[config.mk]
export PLATFORM = asap7
export DESIGN_NAME = vend_controller
export DESIGN_NICKNAME = d
export VERILOG_FILES = /design/src/rtl/vend_pkg.sv /design/src/rtl/vend_stock_bank.sv /design/src/rtl/vend_controller.sv
export SDC_FILE = /design/constraint.sdc
export NUM_CORES = 1
export LEC_CHECK = 0
export ABC_AREA = 1
export BUFFER_PORTS_ARGS = -buffer_cell BUFx2_ASAP7_75t_R
export CORE_UTILIZATION = 50
export CORNER = BC
export CTS_CLUSTER_SIZE = 30
export DETAILED_ROUTE_END_ITERATION = 8
export HOLD_SLACK_MARGIN = 10.0
export PLACE_DENSITY = 0.72
export SYNTH_ARGS = -nofsm -noshare
export SYNTH_HDL_FRONTEND = slang
export SYNTH_SLANG_ARGS = --single-unit
[constraint.sdc]
# times in ps, capacitances in fF
create_clock -name clk -period 600 [get_ports clk]
set_clock_uncertainty 15 [all_clocks]
set_input_delay 120 -clock clk [delete_from_list [all_inputs] [get_ports clk]]
set_output_delay 120 -clock clk [all_outputs]
set_load 1 [all_outputs]
[src/rtl/vend_pkg.sv]
// vend_pkg: FSM states, coin codes and greedy change helpers shared by vend_controller.
package vend_pkg;

    typedef enum logic [2:0] {
        IDLE   = 3'd0,
        CREDIT = 3'd1,
        VEND   = 3'd2,
        CHANGE = 3'd3
    } state_t;

    localparam logic [1:0] COIN_500  = 2'b00;
    localparam logic [1:0] COIN_1000 = 2'b01;
    localparam logic [1:0] COIN_2000 = 2'b10;
    localparam logic [1:0] COIN_5000 = 2'b11;
    localparam int unsigned MIN_COIN = 500;

    function automatic logic [12:0] coin_value(input logic [1:0] code);
        return code == COIN_5000 ? 13'd5000 :
               code == COIN_2000 ? 13'd2000 :
               code == COIN_1000 ? 13'd1000 : 13'd500;
    endfunction

    // Largest denomination not exceeding amount; callers stop below MIN_COIN.
    function automatic logic [1:0] change_coin(input logic [31:0] amount);
        return amount >= 32'd5000 ? COIN_5000 :
               amount >= 32'd2000 ? COIN_2000 :
               amount >= 32'd1000 ? COIN_1000 : COIN_500;
    endfunction

endpackage

[src/rtl/vend_stock_bank.sv]
// vend_stock_bank: per-slot stock counters with restock/dispense merge and registered flags.
module vend_stock_bank #(
    parameter int NUM_PRODUCTS = 8,
    parameter int STOCK_W      = 8,
    parameter int INIT_STOCK   = 10,
    parameter int LOW_THRESH   = 5,
    parameter int ID_W         = 3
) (
    input  logic                    clk,
    input  logic                    reset_n,
    input  logic                    restock_valid,
    input  logic [ID_W-1:0]         restock_id,
    input  logic [STOCK_W-1:0]      restock_qty,
    input  logic                    dec_valid,
    input  logic [ID_W-1:0]         dec_id,
    input  logic [ID_W-1:0]         rd_id,
    output logic [STOCK_W-1:0]      rd_stock,
    output logic [NUM_PRODUCTS-1:0] low_stock,
    output logic [NUM_PRODUCTS-1:0] sold_out
);

    localparam int SLOTS = 1 << ID_W;
    localparam logic [STOCK_W:0]   MAX  = {1'b0, {STOCK_W{1'b1}}};
    localparam logic [STOCK_W-1:0] INIT = STOCK_W'(INIT_STOCK);
    localparam logic [STOCK_W-1:0] LOW  = STOCK_W'(LOW_THRESH);

    logic [STOCK_W-1:0]      stock_q [NUM_PRODUCTS];
    logic [STOCK_W-1:0]      stock_d [NUM_PRODUCTS];
    logic [STOCK_W-1:0]      rd_tab  [SLOTS];
    logic [NUM_PRODUCTS-1:0] low_q, low_d, sold_q, sold_d;
    logic [STOCK_W:0]        sum;

    // Restock and dispense on one slot net out before saturation is applied.
    always_comb begin
        sum    = '0;
        low_d  = '0;
        sold_d = '0;
        for (int i = 0; i < NUM_PRODUCTS; i++) begin
            sum = {1'b0, stock_q[i]}
                + ((restock_valid && restock_id == ID_W'(i)) ? {1'b0, restock_qty} : '0)
                - (STOCK_W+1)'(dec_valid && dec_id == ID_W'(i));
            stock_d[i] = sum > MAX ? MAX[STOCK_W-1:0] : sum[STOCK_W-1:0];
            low_d[i]   = stock_d[i] <= LOW;
            sold_d[i]  = stock_d[i] == '0;
        end
    end

    always_comb begin
        for (int i = 0; i < SLOTS; i++) rd_tab[i] = '0;
        for (int i = 0; i < NUM_PRODUCTS; i++) rd_tab[i] = stock_q[i];
    end

    always_ff @(posedge clk or negedge reset_n) begin
        if (!reset_n) begin
            for (int i = 0; i < NUM_PRODUCTS; i++) stock_q[i] <= INIT;
            low_q  <= {NUM_PRODUCTS{INIT <= LOW}};
            sold_q <= {NUM_PRODUCTS{INIT == '0}};
        end else begin
            stock_q <= stock_d;
            low_q   <= low_d;
            sold_q  <= sold_d;
        end
    end

    assign rd_stock  = rd_tab[rd_id];
    assign low_stock = low_q;
    assign sold_out  = sold_q;

endmodule

[src/rtl/vend_controller.sv]
// vend_controller: coin credit, product selection, dispense handshake and greedy change return.
// Define VEND_BONUS_DISCOUNT_EN to charge 75% on every BONUS_N-th sale.
module vend_controller
    import vend_pkg::*;
#(
    parameter int NUM_PRODUCTS = 8,
    parameter int CREDIT_W     = 16,
    parameter int STOCK_W      = 8,
    parameter int INIT_STOCK   = 10,
    parameter int LOW_THRESH   = 5,
    parameter int BONUS_N      = 10
) (
    input  logic                               clk,
    input  logic                               reset_n,
    input  logic                               coin_valid,
    input  logic [1:0]                         coin,
    output logic                               coin_accept,
    output logic                               coin_reject,
    input  logic                               sel_valid,
    input  logic [$clog2(NUM_PRODUCTS)-1:0]    sel_id,
    input  logic                               cancel,
    input  logic [NUM_PRODUCTS*CREDIT_W-1:0]   price_table,
    input  logic                               restock_valid,
    input  logic [$clog2(NUM_PRODUCTS)-1:0]    restock_id,
    input  logic [STOCK_W-1:0]                 restock_qty,
    output logic                               disp_valid,
    output logic [$clog2(NUM_PRODUCTS)-1:0]    disp_id,
    input  logic                               disp_ready,
    output logic                               chg_valid,
    output logic [1:0]                         chg_coin,
    input  logic                               chg_ready,
    output logic [CREDIT_W-1:0]                credit,
    output logic [STOCK_W-1:0]                 stock_out,
    output logic [NUM_PRODUCTS-1:0]            low_stock,
    output logic [NUM_PRODUCTS-1:0]            sold_out,
    output logic                               err_funds,
    output logic                               err_empty,
    output logic [2:0]                         state
);

    localparam int ID_W   = $clog2(NUM_PRODUCTS);
    localparam int SLOTS  = 1 << ID_W;
    localparam int SALE_W = $clog2(BONUS_N) + 1;
    // Padding to a power of two lets out-of-range ids read as empty slots.
    localparam logic [SLOTS-1:0] SLOT_VALID = SLOTS'({NUM_PRODUCTS{1'b1}});

    state_t                  state_q, state_d;
    logic [CREDIT_W-1:0]     credit_q, credit_d;
    logic [ID_W-1:0]         id_q, id_d;
    logic [SALE_W-1:0]       sale_q, sale_d;
    logic                    coin_accept_q, coin_accept_d, coin_reject_q, coin_reject_d;
    logic                    err_funds_q, err_funds_d, err_empty_q, err_empty_d;
    logic                    dec_valid, coin_ok;
    logic [CREDIT_W:0]       coin_sum;
    logic [CREDIT_W-1:0]     price, charge;
    logic [SLOTS*CREDIT_W-1:0] price_ext;
    logic [SLOTS-1:0]        sold_ext;

    assign price_ext = (SLOTS*CREDIT_W)'(price_table);
    assign sold_ext  = SLOTS'(sold_out);
    assign price     = price_ext[CREDIT_W*32'(sel_id) +: CREDIT_W];
    assign coin_sum  = {1'b0, credit_q} + (CREDIT_W+1)'(coin_value(coin));

`ifdef VEND_BONUS_DISCOUNT_EN
    assign charge = sale_q == SALE_W'(BONUS_N - 1) ? price - (price >> 2) : price;
`else
    assign charge = price;
`endif

    always_comb begin
        state_d       = state_q;
        credit_d      = credit_q;
        id_d          = id_q;
        sale_d        = sale_q;
        err_funds_d   = 1'b0;
        err_empty_d   = 1'b0;
        dec_valid     = 1'b0;
        disp_valid    = 1'b0;
        chg_valid     = 1'b0;
        chg_coin      = change_coin(32'(credit_q));
        coin_ok       = (state_q == IDLE || state_q == CREDIT) && !coin_sum[CREDIT_W];
        coin_accept_d = coin_valid && coin_ok;
        coin_reject_d = coin_valid && !coin_ok;
        if (coin_accept_d) credit_d = coin_sum[CREDIT_W-1:0];
        case (state_q)
            IDLE: state_d = coin_accept_d ? CREDIT : IDLE;
            CREDIT: begin
                if (cancel) begin
                    state_d = CHANGE;
                end else if (sel_valid) begin
                    if (!SLOT_VALID[sel_id] || sold_ext[sel_id]) begin
                        err_empty_d = 1'b1;
                    end else if (credit_q < charge) begin
                        err_funds_d = 1'b1;
                    end else begin
                        id_d     = sel_id;
                        credit_d = credit_d - charge;
                        state_d  = VEND;
                    end
                end
            end
            VEND: begin
                disp_valid = 1'b1;
                if (disp_ready) begin
                    dec_valid = 1'b1;
                    sale_d    = sale_q == SALE_W'(BONUS_N - 1) ? '0 : sale_q + SALE_W'(1);
                    state_d   = credit_q != '0 ? CHANGE : IDLE;
                end
            end
            CHANGE: begin
                if (credit_q < CREDIT_W'(MIN_COIN)) begin
                    credit_d = '0;
                    state_d  = IDLE;
                end else begin
                    chg_valid = 1'b1;
                    if (chg_ready) credit_d = credit_q - CREDIT_W'(coin_value(chg_coin));
                end
            end
            default: state_d = IDLE;
        endcase
    end

    always_ff @(posedge clk or negedge reset_n) begin
        if (!reset_n) begin
            state_q       <= IDLE;
            credit_q      <= '0;
            id_q          <= '0;
            sale_q        <= '0;
            coin_accept_q <= 1'b0;
            coin_reject_q <= 1'b0;
            err_funds_q   <= 1'b0;
            err_empty_q   <= 1'b0;
        end else begin
            state_q       <= state_d;
            credit_q      <= credit_d;
            id_q          <= id_d;
            sale_q        <= sale_d;
            coin_accept_q <= coin_accept_d;
            coin_reject_q <= coin_reject_d;
            err_funds_q   <= err_funds_d;
            err_empty_q   <= err_empty_d;
        end
    end

    vend_stock_bank #(
        .NUM_PRODUCTS(NUM_PRODUCTS),
        .STOCK_W     (STOCK_W),
        .INIT_STOCK  (INIT_STOCK),
        .LOW_THRESH  (LOW_THRESH),
        .ID_W        (ID_W)
    ) u_stock (
        .clk          (clk),
        .reset_n      (reset_n),
        .restock_valid(restock_valid),
        .restock_id   (restock_id),
        .restock_qty  (restock_qty),
        .dec_valid    (dec_valid),
        .dec_id       (id_q),
        .rd_id        (sel_id),
        .rd_stock     (stock_out),
        .low_stock    (low_stock),
        .sold_out     (sold_out)
    );

    assign coin_accept = coin_accept_q;
    assign coin_reject = coin_reject_q;
    assign err_funds   = err_funds_q;
    assign err_empty   = err_empty_q;
    assign disp_id     = id_q;
    assign credit      = credit_q;
    assign state       = state_q;

endmodule
**Word level (Yosys, flattened, before mapping)**

Memories as Yosys holds them, arrays and structs flattened.
Index checks and enable logic that the tools add are counted.

- Add/sub/neg operators: 19
- Magnitude comparators: 23
- Equal/unequal tests: 28
- Shift operators: 1
- Mux-type cells: 62
- Bitwise operators: 4
- Reduce and logical (&&, ||, !) cells: 38

Operator list:

| kind | number |
|---|---|
| 8-bit two-way mux | 18 |
| 128-bit by 8-bit indexed part select with 16-bit output | 1 |
| 16-bit two-way mux | 7 |
| 8-bit by 9-bit adder with 9-bit output | 8 |
| 9-bit by 8-bit greater-than comparator with 1-bit output, second input constant | 8 |
| 9-bit by 1-bit subtractor with 9-bit output | 8 |
| 8-bit by 3-bit <= comparator with 1-bit output, second input constant | 8 |
| 8-bit logical NOT | 8 |
| 16-bit case mux with 2 select lines | 1 |
| 13-bit two-way mux | 2 |
| 8-bit binary-select mux with 3-bit select | 1 |
| 3-bit equality test, second input constant | 8 |
| 11-bit two-way mux | 2 |
| 10-bit two-way mux | 2 |
| 1-bit logical AND | 19 |
| 3-bit by 2-bit equality test with 1-bit output, second input constant | 6 |
| 1-bit two-way mux | 18 |
| 3-bit two-way mux | 6 |
| 16-bit by 13-bit adder with 17-bit output | 1 |
| 16-bit by 10-bit >= comparator with 1-bit output, second input constant | 1 |
| 16-bit by 11-bit >= comparator with 1-bit output, second input constant | 1 |
| 16-bit by 13-bit >= comparator with 1-bit output, second input constant | 1 |
| 16-bit less-than comparator | 1 |
| 16-bit by 9-bit less-than comparator with 1-bit output, second input constant | 1 |
| other kinds (19) | 38 |

- Register bits: 106
- ROM bits: 8
- Input bits: 152
- Logic and storage cells: 193
- Memories kept: 1

Memories:

| name | depth | bits a word | rd ports | clocked after Yosys merged registers in | wr ports | RTL line | RTL |
|---|---|---|---|---|---|---|---|
| (no name shown) | 8 | 1 | 1 | 0 | 0 | vend_controller.sv:91 | `if (!SLOT_VALID[sel_id] \|\| sold_ext[sel_id]) begin` |

**Depth between registers and ports, before layout**

- Depth after elaboration: 15
- Gate-level depth with buffers: 25
- Gate-level depth less buffers: 24

**Modules after synthesis**

A second synthesis with hierarchy kept.

- Cell total of the unflattened synthesis: 2032
- Area total of the unflattened synthesis: 226.063 um2

By module, submodules not included:

| module | instances | cells an instance | area each (um2) | sequential area each (um2) |
|---|---|---|---|---|
| vend_stock_bank | 1 | 1162 | 133.261 | 30.326 |
| vend_controller | 1 | 870 | 92.802 | 9.477 |

**Worst setup path before layout**

OpenSTA, ideal clock, no wires.

- Kind: in2reg
- Start: in disp_ready
- End: reg u_stock.sold_q[1], in the netlist u_stock.sold_out[1]
- Library setup time: 15.2 ps
- Arrival: 509.6 ps
- Path slack: 60.3 ps
- Stages on the path: 20
- Path buffers: 1
- Path through: NAND2x1 NOR2x1 AND3x1 XOR2x2 OR5x1 BUFx2 FAx1 INVx1 MAJx2 MAJx2 FAx1 FAx1 INVx1 FAx1 INVx1 FAx1 XOR2x2 INVx1 AND5x1 AND5x1

- Longest elaborated chain between the ends: 7

RTL lines:

| element | RTL line | RTL |
|---|---|---|
| from (decl) | vend_controller.sv:28 | `input logic disp_ready,` |
| 1-bit two-way mux (*) | vend_controller.sv:104 | `if (disp_ready) begin` |
| 1-bit two-way mux (*) | vend_controller.sv:85 | `case (state_q)` |
| 1-bit logical AND (*) | vend_stock_bank.sv:41 | `- (STOCK_W+1)'(dec_valid && dec_id == ID_W'(i));` |
| 9-bit by 1-bit subtractor with 9-bit output (*) | vend_stock_bank.sv:41 |  |
| 9-bit by 8-bit greater-than comparator with 1-bit output | vend_stock_bank.sv:42 | `stock_d[i] = sum > MAX ? MAX[STOCK_W-1:0] : sum[STOCK_W-1:0];` |
| 8-bit two-way mux (*) | vend_stock_bank.sv:42 |  |
| 8-bit logical NOT (*) | vend_stock_bank.sv:44 | `sold_d[i] = stock_d[i] == '0;` |
| net u_stock.sold_d[1] | vend_stock_bank.sv:30 | `logic [NUM_PRODUCTS-1:0] low_q, low_d, sold_q, sold_d;` |
| to (signal assigned) | vend_stock_bank.sv:57 | `sold_q <= {NUM_PRODUCTS{INIT == '0}};` |
| to (signal assigned) | vend_stock_bank.sv:61 | `sold_q <= sold_d;` |
| to (decl) | vend_stock_bank.sv:30 |  |

The timed path passes the listed nets; every way through them passes the cells marked *.
A chain may end at the register's enable or synchronous reset.

**Worst setup path in the final report**

- Start: reg state_q[0], in the netlist state[0]
- End: reg u_stock.sold_q[0], in the netlist u_stock.sold_out[0]

- Longest elaborated chain between the ends: 7

RTL lines:

| element | RTL line | RTL |
|---|---|---|
| from (decl) | vend_controller.sv:47 | `state_t state_q, state_d;` |
| from (signal assigned) | vend_controller.sv:134 | `state_q <= state_d;` |
| 3-bit by 2-bit equality test with 1-bit output (*) | vend_controller.sv:85 |  |
| 1-bit two-way mux (*) | vend_controller.sv:85 |  |
| 1-bit logical AND (*) | vend_stock_bank.sv:41 |  |
| 9-bit by 1-bit subtractor with 9-bit output (*) | vend_stock_bank.sv:41 |  |
| 9-bit by 8-bit greater-than comparator with 1-bit output | vend_stock_bank.sv:42 |  |
| 8-bit two-way mux (*) | vend_stock_bank.sv:42 |  |
| 8-bit logical NOT (*) | vend_stock_bank.sv:44 |  |
| net u_stock.sold_d[0] | vend_stock_bank.sv:30 |  |

Marks and branches as above.

==> metrics <==
most frequent cell after synthesis=INVx1; Synth top area share=21.2%; vias post-DR=14600; CTS Buffer Depth=2; crit-path max FO=8; CTS tree=built; area of the multi-input gates=132 um2; FF+latch area=39.8 um2; Max-cap violations=0; crit path capture type=flip-flop; nets=2072; synth top area cells=DFFASRHQNx1, NAND2x1, XOR2x2; Main synth FF type=DFFASRHQNx1; PortBufs=204; Syn-to-layout area delta=11.4%; Initial Util=50.7%; CP arrival=564 ps; Yosys top cell by area=DFFASRHQNx1; grt total ovfl=0; Global Route Usage Sum=12.3%; Clock Latency Late Sink=53 ps; critical path type=flip-flop to flip-flop; fmax=1.86 GHz; Placed Cells=1998; DP Wirelength=3.85 mm; largest net degree at the start of global routing=59; Mapped Area=188 um2; Hold Path Class=flip-flop to flip-flop; Netlist cell types=41; Via density=7.23; # resized after CTS=0; final period demand of the worst path=539 ps; PwrDens=14000 mW/mm2; Leak=125 nW; number of I/O pins=206; R2R setup slack=61 ps; die span in x=21.4 um; outcome=complete, no violations; global-route wire length before repair=7.10 mm; drt pass-1 iters=4; #FFs+latches synth=105; Post-synth top cells=INVx1, NAND2x1, AO21x1, NOR2x1, DFFASRHQNx1; FFs w/ async S/R, synth=100%; Routability Congestion=0.604; Finished Layout Cells=2014; fin area=209 um2; final slew viol count=0; syn_area_per_cell=0.117 um2; die height=21.4 um; Critical Path RT=625 ps; Detailed Route WL=4.65 mm; setup bufs post-CTS=0; share of cells above drive strength 1=33.8%; CTS Root Cell=BUFx4; # diodes=0; detailed router's first-iteration violation count=306; Fill cells=2081; hold_buf cts=0; FP Rows=71; ANT nets after route=0; endpoints failing hold=0; synthesized instance count=1606; Relative slew margins=57.5%; Die Area=457 um2; DRC violations left=0; H-tree levels=3; Worst Tran Pin Value=136 ps; core area=371 um2; register area share after synthesis=21.2%; YS warnings=1; Startpoint Class=flip-flop; Worst-path clk slew=24 ps; vias in the first global route=13700; setup TNS=0 ps; worst vdd ir=3660 uV; Area after DPL=207 um2; RSZ-0062 raised after global routing=no; Sink Count=105; drt wl/cell=2.31 um; Final setup violation count=0; CTS Buf Count=9; period utilisation layout=89.8%
==> registers in the layout, summed over array words and instances (netlist names) <==
| name | flops |
|---|---|
| u_stock.rd_tab | 64 |
| err_funds | 1 |
| disp_id | 3 |
| u_stock.sold_out | 8 |
| err_empty | 1 |
| state | 2 |
| coin_accept | 1 |
| credit | 16 |
| u_stock.low_stock | 8 |
| coin_reject | 1 |
==> final timing paths <==
kind	from	to	cells past startpoint
worst min-delay path	credit[0]	credit[0]	1
worst max-delay path	state[0]	u_stock.sold_out[0]	23
worst max register to register	state[0]	u_stock.sold_out[0]	23
max in group asynchronous	reset_n	u_stock.rd_tab[3]	2
min in group asynchronous	reset_n	u_stock.rd_tab[20]	1
worst min register to register	credit[0]	credit[0]	1
==> layout by cell type (no fill, tap or decap), types with 9 or more instances in the layout <==
master	count
NOR2x1	109
NOR2x2	10
OR3x1	9
BUFx2	204
INVx1	217
OAI21x1	92
XNOR2x2	31
INVx2	10
AND2x2	98
MAJx2	16
AO21x1	144
AND3x1	48
AOI211x1	10
NOR3x1	10
OA21x2	102
AOI21x1	68
XOR2x2	82
OR2x2	21
BUFx3	14
TIEHIx1	105
FAx1	53
NAND3x1	21
BUFx4	9
NAND2x2	12
NAND2x1	217
DFFASRHQNx1	105
==> kinds of logic (layout without fill, tap and decap cells) <==
| logic type | after synthesis | in the layout | share of synthesized area [%] |
|---|---|---|---|
| buf+inv | 306 | 468 | 8.72 |
| compound gates | 430 | 430 | 24.1 |
| flops | 105 | 105 | 21.2 |
| simple gates | 581 | 581 | 29.4 |
| other cells | 2 | 106 | 0.0466 |
| xor+xnor | 113 | 113 | 9.65 |
| fa+ha+maj | 69 | 69 | 6.88 |
==> cell type report <==
| type | count | area share, % |
|---|---|---|
| multi-input combinational | 1193 | 62.9 |
| sequential | 105 | 19.0 |
| timing repair buffer | 220 | 7.83 |
| tap | 142 | 1.98 |
| inverter | 232 | 4.99 |
| tie | 106 | 2.21 |
| clock inverter | 4 | 0.376 |
| clock buffer | 12 | 0.717 |
==> where the power goes <==
group	internal (W)	switching, W	leakage (nW)
combinational	0.000987	0.00130	111
sequential	0.000372	0.000116	12.5
clock	0.0000675	0.0000980	1.50
total	0.00143	0.00151	125
==> metrics by stage <==
step	total power, W	hold WS [ps]	util, %	setup slack [ps]
2_1_floorplan	0.00253	30.9	-	60.3
3_3_place_gp	0.00275	37.7	55.9	35.4
3_5_place_dp	0.00277	37.4	55.9	31.7
4_1_cts	0.00294	37.8	56.5	61.1
5_1_grt	0.00305	39.9	56.5	40.6
6_report	0.00294	38.9	56.5	61.2
==> metal layers <==
layer / track usage (%) / vias to the layer above / wire, um
M5: 3.55 / 4 / 238
M7: 0 / - / 0
M6: 0 / 0 / 0
M3: 27.5 / 842 / 2480
M2: 25.8 / 8047 / 1520
M4: 2.26 / 224 / 406
M1: - / 5442 / -
==> worst max-delay path, stage by stage, from the launching register on <==
cell         delay [ps]
DFFASRHQNx1          64
INVx1                25
NOR2x1               17
NAND2x1              22
NOR2x1               19
AND3x1               19
XOR2x2               25
INVx1                 8
AND2x2               19
FAx1                 16
INVx1                18
OA21x2               21
AOI21x1               9
MAJx2                20
FAx1                 17
FAx1                 19
INVx1                12
FAx1                 16
INVx1                12
FAx1                 19
XOR2x2               24
INVx1                27
AND5x1               37
AND4x1               23
Power figures use the tool's default switching activity.
